## config.mk

```make
export PLATFORM = ihp-sg13g2
export DESIGN_NAME = ex_mem_stage_reg
export DESIGN_NICKNAME = d
export VERILOG_FILES = /design/src/rtl/ex_mem_stage_reg.sv
export SDC_FILE = /design/constraint.sdc
export NUM_CORES = 1
export LEC_CHECK = 0
export BUFFER_PORTS_ARGS = -buffer_cell sg13g2_buf_4
export CELL_PAD_IN_SITES_DETAIL_PLACEMENT = 0
export CELL_PAD_IN_SITES_GLOBAL_PLACEMENT = 1
export CORE_AREA = 24 24 129 153
export CTS_CLUSTER_DIAMETER = 30
export CTS_CLUSTER_SIZE = 7
export DETAILED_ROUTE_END_ITERATION = 10
export DIE_AREA = 0 0 153 177
export GPL_ROUTABILITY_DRIVEN = 0
export GPL_TIMING_DRIVEN = 0
export HOLD_SLACK_MARGIN = 0.03
export PLACE_DENSITY = 0.95
export SKIP_LAST_GASP = 1
export SYNTH_ARGS = -nofsm -noshare
export SYNTH_HDL_FRONTEND = slang
export SYNTH_SLANG_ARGS = --single-unit
```

## constraint.sdc

```tcl
create_clock -name clk -period 1.9 [get_ports clk]
set_input_delay 0.38 -clock clk [delete_from_list [all_inputs] [get_ports clk]]
set_output_delay 0.38 -clock clk [all_outputs]
set_load 0.01 [all_outputs]
```

## src/rtl/ex_mem_stage_reg.sv

```systemverilog
// ex_mem_stage_reg
//   EX/MEM pipeline register for the five-stage CPU. It captures the EX-stage
//   result and control bits on every rising clk edge, tracks whether the
//   stored entry is a real instruction, supports hold (stall) and
//   bubble insertion (flush), squashes control bits of bubbles, reports
//   EX/MEM-to-EX forwarding hits for two source operands and keeps
//   saturating stall/flush event counters for debug.
//
// Parameters
//   DATA_W   width of ALU result, constant and store-data fields
//   REG_AW   register-address width
//   CNT_W    width of each event counter
//   ZERO_REG when 1, register 0 never produces a forwarding hit
//
// Ports
//   clk, rst                      clock, synchronous active-high reset
//   stall, flush                  hold / bubble-insert requests
//   nvalid, nWBregwr, nWBregomem,
//   nMEMwr, nALUout, nconstant,
//   nreadDATA2, nwriteREG         incoming EX-stage entry
//   rsA, rsB                      source registers of the instruction in EX
//   valid, WBregwr, WBregomem,
//   MEMwr, ALUout, constant,
//   readDATA2, writeREG           stored entry
//   fwdA, fwdB                    forwarding hits (combinational)
//   stall_cnt, flush_cnt          saturating event counters
module ex_mem_stage_reg #(
  parameter int DATA_W   = 8,
  parameter int REG_AW   = 3,
  parameter int CNT_W    = 16,
  parameter bit ZERO_REG = 1'b1
) (
  input  logic              clk,
  input  logic              rst,
  input  logic              stall,
  input  logic              flush,
  input  logic              nvalid,
  input  logic              nWBregwr,
  input  logic              nWBregomem,
  input  logic              nMEMwr,
  input  logic [DATA_W-1:0] nALUout,
  input  logic [DATA_W-1:0] nconstant,
  input  logic [DATA_W-1:0] nreadDATA2,
  input  logic [REG_AW-1:0] nwriteREG,
  input  logic [REG_AW-1:0] rsA,
  input  logic [REG_AW-1:0] rsB,
  output logic              valid,
  output logic              WBregwr,
  output logic              WBregomem,
  output logic              MEMwr,
  output logic [DATA_W-1:0] ALUout,
  output logic [DATA_W-1:0] constant,
  output logic [DATA_W-1:0] readDATA2,
  output logic [REG_AW-1:0] writeREG,
  output logic              fwdA,
  output logic              fwdB,
  output logic [CNT_W-1:0]  stall_cnt,
  output logic [CNT_W-1:0]  flush_cnt
);

  localparam logic [CNT_W-1:0]  CNT_MAX  = {CNT_W{1'b1}};
  localparam logic [CNT_W-1:0]  CNT_ONE  = {{(CNT_W-1){1'b0}}, 1'b1};
  localparam logic [CNT_W-1:0]  CNT_ZERO = {CNT_W{1'b0}};
  localparam logic [DATA_W-1:0] DATA_ZERO = {DATA_W{1'b0}};
  localparam logic [REG_AW-1:0] REG_ZERO  = {REG_AW{1'b0}};

  logic              valid_q,     valid_d;
  logic              wbregwr_q,   wbregwr_d;
  logic              wbregomem_q, wbregomem_d;
  logic              memwr_q,     memwr_d;
  logic [DATA_W-1:0] aluout_q,    aluout_d;
  logic [DATA_W-1:0] constant_q,  constant_d;
  logic [DATA_W-1:0] readdata2_q, readdata2_d;
  logic [REG_AW-1:0] writereg_q,  writereg_d;
  logic [CNT_W-1:0]  stall_cnt_q, stall_cnt_d;
  logic [CNT_W-1:0]  flush_cnt_q, flush_cnt_d;

  // Hit test for one source operand against the stored entry. Loads
  // (WBregomem) are left to the hazard unit and never forward from here.
  function automatic logic fwd_hit(
    input logic              v,
    input logic              wr,
    input logic              omem,
    input logic [REG_AW-1:0] dst,
    input logic [REG_AW-1:0] rs
  );
    logic zero_block;
    zero_block = ZERO_REG && (rs == REG_ZERO);
    return v & wr & ~omem & (dst == rs) & ~zero_block;
  endfunction

  // Next entry: flush beats stall, stall holds, otherwise load with bubble squash.
  always_comb begin
    valid_d     = valid_q;
    wbregwr_d   = wbregwr_q;
    wbregomem_d = wbregomem_q;
    memwr_d     = memwr_q;
    aluout_d    = aluout_q;
    constant_d  = constant_q;
    readdata2_d = readdata2_q;
    writereg_d  = writereg_q;
    if (flush) begin
      valid_d     = 1'b0;
      wbregwr_d   = 1'b0;
      wbregomem_d = 1'b0;
      memwr_d     = 1'b0;
      aluout_d    = DATA_ZERO;
      constant_d  = DATA_ZERO;
      readdata2_d = DATA_ZERO;
      writereg_d  = REG_ZERO;
    end else if (stall) begin
      valid_d     = valid_q;
      wbregwr_d   = wbregwr_q;
      wbregomem_d = wbregomem_q;
      memwr_d     = memwr_q;
    end else begin
      // Data is captured even for bubbles; only the control bits are squashed
      // so that valid=0 always implies no side effects downstream.
      valid_d     = nvalid;
      wbregwr_d   = nvalid & nWBregwr;
      wbregomem_d = nvalid & nWBregomem;
      memwr_d     = nvalid & nMEMwr;
      aluout_d    = nALUout;
      constant_d  = nconstant;
      readdata2_d = nreadDATA2;
      writereg_d  = nwriteREG;
    end
  end

  // Saturating event counters; stall and flush count independently.
  always_comb begin
    stall_cnt_d = stall_cnt_q;
    flush_cnt_d = flush_cnt_q;
    if (stall && (stall_cnt_q != CNT_MAX)) begin
      stall_cnt_d = stall_cnt_q + CNT_ONE;
    end else begin
      stall_cnt_d = stall_cnt_q;
    end
    if (flush && (flush_cnt_q != CNT_MAX)) begin
      flush_cnt_d = flush_cnt_q + CNT_ONE;
    end else begin
      flush_cnt_d = flush_cnt_q;
    end
  end

  // State register with synchronous reset taking priority over everything.
  always_ff @(posedge clk) begin
    if (rst) begin
      valid_q     <= 1'b0;
      wbregwr_q   <= 1'b0;
      wbregomem_q <= 1'b0;
      memwr_q     <= 1'b0;
      aluout_q    <= DATA_ZERO;
      constant_q  <= DATA_ZERO;
      readdata2_q <= DATA_ZERO;
      writereg_q  <= REG_ZERO;
      stall_cnt_q <= CNT_ZERO;
      flush_cnt_q <= CNT_ZERO;
    end else begin
      valid_q     <= valid_d;
      wbregwr_q   <= wbregwr_d;
      wbregomem_q <= wbregomem_d;
      memwr_q     <= memwr_d;
      aluout_q    <= aluout_d;
      constant_q  <= constant_d;
      readdata2_q <= readdata2_d;
      writereg_q  <= writereg_d;
      stall_cnt_q <= stall_cnt_d;
      flush_cnt_q <= flush_cnt_d;
    end
  end

  assign valid     = valid_q;
  assign WBregwr   = wbregwr_q;
  assign WBregomem = wbregomem_q;
  assign MEMwr     = memwr_q;
  assign ALUout    = aluout_q;
  assign constant  = constant_q;
  assign readDATA2 = readdata2_q;
  assign writeREG  = writereg_q;
  assign stall_cnt = stall_cnt_q;
  assign flush_cnt = flush_cnt_q;

  // Forwarding depends only on stored state and the current source registers.
  assign fwdA = fwd_hit(valid_q, wbregwr_q, wbregomem_q, writereg_q, rsA);
  assign fwdB = fwd_hit(valid_q, wbregwr_q, wbregomem_q, writereg_q, rsB);

endmodule

```

==> summary.txt, run 1 <==
Outcome
  – Outcome: finished, violations left
  – Failing checks: max-fanout violations

Final layout
  – N_diodes: 0
  – Area of the multi-input gates: roughly 0.0024 mm2
  – Final core area utilization: ~63%
  – Post-layout nets: 580
  – Share of layout cells above drive strength 1: approximately 24%
  – Fill cells: 691
  – Register area: between 0.003 and 0.004 mm2
  – Area grow syn2layout: 43.3%

Timing
  – Hold Violations, Final: 0
  – RSZ-0062 raised after global routing: false
  – Fin crit period: 1.55 ns
  – Slew headroom: around 83%
  – Tcrit/Tclk final: between 80% and 90%
  – Final Slew Violations: 0
  – Fmax: about 640 MHz
  – Setup violators final: 0
  – Final Skew: between 0.002 and 0.003 ns
  – Least-Margin Pin Slew: approximately 0.42 ns
  – Setup TNS: 0 ns
  – Max-fanout violation count: 1

Clocking
  – Clk sink count: between 60 and 70
  – Clk Latency, worst-skew pair: roughly 0.33 ns
  – Number of hold buffers added after CTS: 0
  – Reg clk slew, reported paths: 0.03 ns
  – Post-CTS Setup Inserts: 0
  – Htree depth: 4
  – Clock root cell: buf_4
  – CTS tree: built
  – CTS resizes: 0
  – Clk buf depth: 2
  – Total CTS buffers: 17

Drt
  – Average wire per standard cell: 24.9 um
  – Initial DRT Pass Iterations: 4
  – Drt via density: 5.31
  – DR iter-0 viols: about 140
  – Via total after detailed routing: roughly 2900
  – Remaining DRCs: 0
  – Final wirelength: around 13000 um
  – Metal2 wire length: ~7500 um
  – Metal4 Routed Length: between 100 and 150 um
  – Metal3 wire length: around 5700 um
  – Remaining antenna violation count after routing: 0

Setup path
  – Arrival @ worst endpoint: roughly 1.2 ns
  – Crit path required time: 1.52 ns
  – Critical-path maximum fanout: 7
  – Setup crit end kind: output pin
  – Worst Setup Start Kind: flop
  – Critical path class: flop to output pin
  – Reg2Reg Setup Slack: between 0.5 and 0.6 ns

Synthesis
  – Simple-Gate Fraction of Synth Area: between 20 and 30%
  – Area contributors post-synth: dfrbpq_1, a21oi_1, nand2_1, nand2b_1, nor2_1
  – Synth Flop Type: dfrbpq_1
  – Unique masters post-synth: 32
  – Mux share of post-synthesis cell area: around 2.2%
  – Yosys warns: 1
  – Mapped Cells: 339
  – Post-synth top area cell: dfrbpq_1
  – Mapped Area: between 0.005 and 0.006 mm2
  – Largest family of logic cells by synthesized area: simple AND/OR/NAND/NOR gates
  – Sequential element share of the synthesized area: 54.2%
  – Mean Syn Cell Area: between 15 and 20 um2
  – Compound-Gate Fraction of Synth Area: 11.9%
  – Synth top area share: ~54%
  – Yosys reg bits: 63
  – Xor/xnor share of the synthesized area: under 10%

Global routing
  – Total Routing Usage GR: 6.92%
  – First-pass GRT wire length: about 21000 um
  – Gr ovfl total: 0
  – Maximum number of pins on one net before global-route repair: 17
  – Initial antenna violation count: 0
  – Vias in the first global route: ~3000

Die
  – Die area: approximately 0.027 mm2
  – Die width: approximately 150 um
  – Io pins: roughly 110
  – Placeable core area: 0.0131 mm2
  – Cell Rows: 33
  – Starting Density: a little over two fifths
  – Taps Inserted: 0
  – Die Y: around 180 um

Placement
  – Hpwl dp: 11200 um
  – Port bufs: about 100

Power and ir drop
  – Switch Pwr: 0.000460 W
  – Combinational fraction of design power: under 10%
  – Maximum VDD drop: roughly 0.0057 V
  – Register share of total power: between 60% and 70%
  – Pint: roughly 0.0026 W
  – P_leak: about 360 nW
  – Clock power share: between 30 and 40%
  – Switching share of total power: around 15%
  – P per Cell Area: approximately 370 mW/mm2

Job
  – Max Cap Viol: 0

Worst hold path
  – HP Class: input port to flop
-- through the flow --
step	cell area (um2)	setup WS, ns	hold WS (ns)	power (W)	std cells
detailed placement	7770	0.282	0.266	0.00203	520
global route	8160	0.262	0.203	0.00312	538
floorplan	6150	0.674	0.305	0.00193	401
finish	8160	0.349	0.229	0.00301	538
global placement	7660	0.505	0.292	0.00202	505
CTS	8160	0.344	0.217	0.00303	538
-- cells in the mapped netlist (all sizes together) (2+ instances only) --
library cell  count
dfrbpq           63
a21oi            50
nand2            39
nand2b           28
nor2             25
nor3             17
o21ai            17
buf              16
nand3            11
nand4            10
nor2b             9
mux2              7
and2              6
and3              6
inv               6
a22oi             5
and4              5
nor4              5
or3               3
nand3b            2
or2               2
xnor2             2
xor2              2
-- power by group through the flow --
stage | Combinational, W | Sequential, W | Clock (W)
after floorplan | 0.0000696 | 0.00186 | 0
after global placement | 0.000167 | 0.00186 | 0
after detailed placement | 0.000178 | 0.00186 | 0
after CTS | 0.000178 | 0.00184 | 0.00102
after global routing | 0.000197 | 0.00184 | 0.00108
final | 0.000178 | 0.00184 | 0.000997
-- placed cells by master (no fill, tap or decap), types with 6 or more instances in the layout --
cell type  count
a21oi_1       50
and2_1         6
and3_1         6
buf_1         29
buf_4        105
buf_8         17
dfrbpq_1      63
inv_1          7
mux2_1         7
nand2_1       39
nand2b_1      28
nand3_1       11
nand4_1       10
nor2_1        24
nor2b_1        9
nor3_1        14
o21ai_1       17
tiehi         63
-- worst max-delay path, cell delays in order, from the launching register on --
cell	delay, ns
dfrbpq_1	0.26
xnor2_1	0.13
and2_1	0.11
a22oi_1	0.09
nor3_1	0.13
buf_4	0.13
-- cell families (layout without fill, tap and decap cells) --
group	count (synthesis)	in the layout
AND/OR/NAND/NOR	169	169
XOR/XNOR	4	4
buffers and inverters	22	159
multiplexers	7	7
flip-flops	63	63
other	1	63
AO/OA/AOI/OAI	73	73
-- layer usage --
metal | global-route usage, % | share of wire, %
Metal3 | 10.2 | 43
Metal2 | 18.5 | 56
Metal5 | 0 | 0
Metal4 | 0 | 1.1
-- worst paths after layout --
| kind | start | to | cells past startpoint |
|---|---|---|---|
| worst min-delay path | nconstant[5] | constant[5] | 3 |
| worst max register to register | stall_cnt[9] | stall_cnt[4] | 5 |
| worst max-delay path | writeREG[0] | fwdB | 5 |
| worst min register to register | stall_cnt[9] | stall_cnt[9] | 1 |
-- final cells by class --
type	count	area share [%]
timing repair buffer	119	19.8
tie	63	5.60
inverter	6	0.400
multi-input combinational	253	29.9
clock buffer	17	4.80
sequential	63	37.8
clock inverter	1	0.0667
buffer	16	1.64
-- flip-flops by register name, summed over array words and instances, names as in the netlist, 3 cells and up --
signal	cells
constant	8
stall_cnt	16
readDATA2	8
ALUout	8
writeREG	3
flush_cnt	16
No activity file was read; power rests on OpenSTA's default activity.
==> run 2, diff against run 1 <==
- CORE_AREA: 24 24 129 153 -> 24 24 139 164
- DIE_AREA: 0 0 153 177 -> 0 0 163 188
- PLACE_DENSITY: 0.95 -> 0.85
- clock period: 1.9 -> 1.35 ns (I/O delays scaled with it)
==> run 2 against run 1 <==
The flow still finishes with violations (max-fanout violations). Cell count up 1.3%. Global-route usage decreased by 0.75 points. Critical endpoint unchanged. Count of clock-buffer cells in the layout stayed put. Via count rose by 3.4%. Die area increased by 13%. Clock skew shrank 0.0011 ns. Register-to-register slack worse by 0.39 ns. Non-clock buffer count rose by 7. Combinational power up 42%.
==> summary.txt, run 2 (synthesis gave the netlist of run 1 again) <==
Power and ir drop
  – Maximum VDD drop: 0.00692 V
  – Pint: 0.00360 W
  – P_leak: 506 nW
  – Switching share of total power: between 15 and 20%
  – Switch Pwr: between 0.0006 and 0.0007 W
  – Clock power share: between 30% and 40%
  – Combinational fraction of design power: approximately 6.0%
  – Register share of total power: just over 60%
  – P per Cell Area: 516 mW/mm2

Drt
  – Remaining antenna violation count after routing: 0
  – DR iter-0 viols: 159
  – Final wirelength: ~14000 um
  – Remaining DRCs: 0
  – Average wire per standard cell: about 25 um
  – Drt via density: 5.42
  – Via total after detailed routing: about 3000
  – Initial DRT Pass Iterations: 4

Timing
  – Fmax: around 750 MHz
  – Worst Setup Slack, final: between 0.01 and 0.015 ns
  – Slew headroom: roughly nine tenths
  – Fin crit period: approximately 1.3 ns
  – Least-Margin Pin Slew: 0.250 ns
  – Max-fanout violation count: 1
  – Hold Violations, Final: 0
  – RSZ-0062 raised after global routing: true
  – Hold WS: ~0.12 ns
  – Final Slew Violations: 0
  – Setup violators final: 0
  – Final Skew: 0.00193 ns
  – Tcrit/Tclk final: between 90% and 100%

Die
  – Starting Density: 36.5%
  – Die width: about 160 um
  – Die area: ~0.031 mm2
  – Cell Rows: 36
  – Io pins: ~110
  – Placeable core area: 0.0156 mm2
  – Taps Inserted: 0
  – Die Y: approximately 190 um

Final layout
  – Fill cells: ~920
  – Post-layout nets: 587
  – N_diodes: 0
  – Area grow syn2layout: 44.7%
  – Most frequent cells in the layout: buf_4, tiehi, dfrbpq_1
  – Most common cell after layout, fill and taps aside: buf_4
  – Share of layout cells above drive strength 1: 25.5%
  – Layout Cells excl Fill: between 500 and 600

Clocking
  – Number of hold buffers added after CTS: 0
  – Clk buf depth: 2
  – Reg clk slew, reported paths: ~0.030 ns
  – Clk sink count: 63
  – Total CTS buffers: 17
  – Clock root cell: buf_4
  – Htree depth: 4
  – CTS tree: built
  – Clk Latency, worst-skew pair: between 0.3 and 0.4 ns

Global routing
  – First-pass GRT wire length: ~21000 um
  – Maximum number of pins on one net before global-route repair: 17
  – Gr ovfl total: 0
  – Total Routing Usage GR: approximately 6.2%
  – Vias in the first global route: 2993
  – Initial antenna violation count: 0

Worst hold path
  – Worst hold path depth: 3
  – HP Start: nreadDATA2[7]
  – Hold Path End: readDATA2[7]
  – HP Class: input port to flop

Placement
  – Pre-CTS setup slack: -0.150 ns
  – Cells after DPL: 520
  – Hpwl dp: around 11000 um
  – Port bufs: ~100

Setup path
  – Worst reg2reg path endpoint: flush_cnt[10]
  – Arrival @ worst endpoint: 1.07 ns
  – Reg2Reg Setup Slack: approximately 0.14 ns
  – Crit path required time: approximately 1.1 ns
  – Setup crit end kind: output pin
  – Critical-path maximum fanout: 6
  – R2R depth: 4
  – Critical path class: flop to output pin
  – Worst Setup Start Kind: flop
  – FF-to-FF Start: flush_cnt[2]

Outcome
  – Failing checks: max-fanout violations
  – Outcome: finished, violations left

Job
  – Max Cap Viol: 0
run 2: worst max-delay path by stage:
stage	from	endpoint	slack, ns	cells after the start
floorplan	stall	stall_cnt[11]	0.23	6
global placement	stall	stall_cnt[14]	0.08	5
detailed placement	stall	stall_cnt[14]	-0.15	6
CTS	writeREG[0]	fwdB	0.005	5
global route	writeREG[0]	fwdA	-0.09	5
finish	writeREG[0]	fwdB	0.01	5
run 2: critical path, cell delays in order, from the launching register on:
cell and delay [ns]:
dfrbpq_2 0.21, nand2b_1 0.11, o21ai_1 0.10, a22oi_1 0.10, nor3_2 0.10, buf_4 0.11
run 2: final cells by class:
cell class / count / area, um2 / share of cell area (%)
Buffer: 16 / 134 / 1.63
Timing Repair Buffer: 126 / 1680 / 20.4
Clock inverter: 1 / 5.44 / 0.0660
Sequential cell: 63 / 3090 / 37.5
Inverter: 6 / 32.7 / 0.396
Multi-Input combinational cell: 253 / 2450 / 29.7
Clock buffer: 17 / 392 / 4.75
Tie cell: 63 / 457 / 5.54
run 2: power groups by stage:
stage	clock (W)	combinational [W]	sequential [W]
after global placement	0	0.000239	0.00261
after detailed placement	0	0.000250	0.00261
after CTS	0.00145	0.000252	0.00259
final	0.00141	0.000253	0.00259
after global routing	0.00154	0.000280	0.00259
after floorplan	0	0.0000979	0.00261
run 2: stage by stage:
stage          instance area [um2]  TNS (ns)  utilization [%]  total power [W]
3_5_place_dp                  7770    -0.700             49.8          0.00286
6_report                      8250         0             52.8          0.00425
4_1_cts                       8190         0             52.5          0.00429
2_1_floorplan                 6150         0                -          0.00271
3_3_place_gp                  7660         0             49.1          0.00285
5_1_grt                       8250    -0.173             52.8          0.00441
run 2: what timing repair did:
action	CTS	global route
endpoints found under the setup margin	2	18
pin swaps	1	6
gates resized for setup	4	0
setup buffers	1	6
run 2: layer usage:
layer	wire [um]	GRT usage, %	up-vias
Metal2	7570	15.3	1331
Metal4	105	0	0
Metal5	0	0	-
Metal3	6140	9.85	39
Metal1	-	-	1586
==> run 3, diff against run 2 <==
- CTS_BUF_LIST: unset -> sg13g2_buf_16
==> run 3 against run 2 <==
The flow still finishes with violations (max-fanout violations). Maximum frequency up 5.2%. Combinational power about the same. Clock skew about the same. Worst hold slack better by 0.12 ns. Critical path type is now input port to flop. Largest power group unchanged.
==> summary.txt, run 3 (synthesis gave the netlist of run 1 again) <==
Timing
  – Least-Margin Pin Slew: roughly 0.32 ns
  – Tcrit/Tclk final: approximately 94%
  – Hold Violations, Final: 0
  – Fmax: ~800 MHz
  – RSZ-0062 raised after global routing: true
  – Slew headroom: between 80% and 90%
  – Fin crit period: roughly 1.3 ns
  – Setup violators final: 0
  – Final Skew: around 0.0019 ns
  – Hold WS: 0.237 ns
  – Final Slew Violations: 0
  – Max-fanout violation count: 1

Placement
  – Port bufs: between 100 and 150
  – Hpwl dp: ~11000 um
  – Cells after DPL: 520

Setup path
  – Worst reg2reg path endpoint: stall_cnt[14]
  – Setup crit end kind: flop
  – R2R depth: 4
  – Crit. Startpoint: stall
  – Arrival @ worst endpoint: about 1.4 ns
  – Reg2Reg Setup Slack: ~0.11 ns
  – Worst Setup Start Kind: input port
  – FF-to-FF Start: stall_cnt[0]
  – Critical path class: input port to flop
  – Critical-path maximum fanout: 8
  – End of the critical path: stall_cnt[14]
  – Crit path required time: approximately 1.4 ns

Clocking
  – Clk buf depth: 2
  – Clock root cell: buf_16
  – Total CTS buffers: 17
  – CTS tree: built
  – Clk Latency, worst-skew pair: approximately 0.21 ns
  – Htree depth: 4
  – Clk sink count: 63
  – Reg clk slew, reported paths: ~0.020 ns

Power and ir drop
  – Maximum VDD drop: 0.0128 V
  – P per Cell Area: slightly above 600 mW/mm2
  – P_leak: about 500 nW

Global routing
  – Gr busiest metal: Metal2
  – Vias in the first global route: 2993
  – First-pass GRT wire length: 20900 um
  – Metal4 global-route usage: 0%
  – Metal2 usage: 15.5%
  – Total Routing Usage GR: under 10%
  – Initial antenna violation count: 0
  – Metal3 usage in global routing: 9.72%
  – Gr ovfl total: 0
  – Maximum number of pins on one net before global-route repair: 17

Die
  – Placeable core area: 0.0156 mm2
  – Starting Density: 36.5%
  – Io pins: between 100 and 150
  – Cell Rows: 36
  – Taps Inserted: 0
  – Die width: ~160 um
  – Die Y: 188 um
  – Die area: 0.0306 mm2

Final layout
  – Post-layout nets: approximately 580
  – Most frequent cells in the layout: buf_4, tiehi, dfrbpq_1
  – N_diodes: 0
  – Share of layout cells above drive strength 1: between 20% and 30%
  – Most common cell after layout, fill and taps aside: buf_4
  – Layout Cells excl Fill: roughly 540
  – Area grow syn2layout: 50.7%
  – Fill cells: just under 900

Worst hold path
  – HP Class: input port to flop

Job
  – Max Cap Viol: 0

Drt
  – Remaining DRCs: 0
  – Drt via density: 5.46
  – Average wire per standard cell: about 26 um
  – Remaining antenna violation count after routing: 0
  – Via total after detailed routing: ~3000
  – Initial DRT Pass Iterations: 4
  – Final wirelength: ~14000 um
  – DR iter-0 viols: 146

Outcome
  – Failing checks: max-fanout violations
  – Outcome: finished, violations left
[run 3: how the worst min path moves through the flow]
stage | start | end | slack (ns) | depth (start not counted)
floorplan | ALUout[0] | ALUout[0] | 0.30 | 2
global placement | ALUout[0] | ALUout[0] | 0.29 | 2
detailed placement | readDATA2[7] | readDATA2[7] | 0.30 | 2
CTS | nreadDATA2[7] | readDATA2[7] | 0.22 | 3
global route | nconstant[7] | constant[7] | 0.22 | 3
finish | nreadDATA2[1] | readDATA2[1] | 0.24 | 3
[run 3: where the power goes]
part,switching [W],internal (W)
combinational,0.000118,0.000133
sequential,0.0000203,0.00257
clock,0.000677,0.00181
[run 3: what timing repair did]
item / CTS / global route
endpoints found under the hold margin: 0 / 0
hold buffers: 0 / 0
setup buffers: 0 / 4
setup endpoints to repair: 0 / 18
gates resized for setup: 0 / 2
[run 3: area by class of cell]
| cell class | count | area (um2) | share of cell area, % |
|---|---|---|---|
| multi-input cells | 253 | 2440 | 28.4 |
| clock buffers | 17 | 771 | 8.98 |
| tie cells | 63 | 457 | 5.32 |
| repair buffers | 123 | 1660 | 19.3 |
| plain buffers | 16 | 134 | 1.56 |
| clock inverters | 1 | 5.44 | 0.0634 |
| inverters | 6 | 32.7 | 0.380 |
| flip-flops and latches | 63 | 3090 | 36.0 |
[run 3: critical path: stages]
cell and delay, ns:
buf_8 0.05, buf_1 0.16, nand3_1 0.29, nor4_2 0.31, and4_1 0.23, nor3_1 0.04
[run 3: metrics by stage]
stage | setup TNS, ns | utilization, % | power (W) | setup WS, ns | area (um2)
global placement | 0 | 49.1 | 0.00285 | 0.0821 | 7660
CTS | 0 | 54.7 | 0.00537 | 0.0244 | 8540
floorplan | 0 | - | 0.00271 | 0.234 | 6150
finish | 0 | 55.0 | 0.00534 | 0.0788 | 8590
global route | -0.0622 | 55.0 | 0.00548 | -0.0547 | 8590
detailed placement | -0.700 | 49.8 | 0.00286 | -0.150 | 7770
[run 3: metal layers]
metal | wire length [um] | part of all wire, %
Metal2 | 7590 | 55
Metal3 | 6160 | 44
Metal4 | 137 | 0.99
Metal5 | 0 | 0
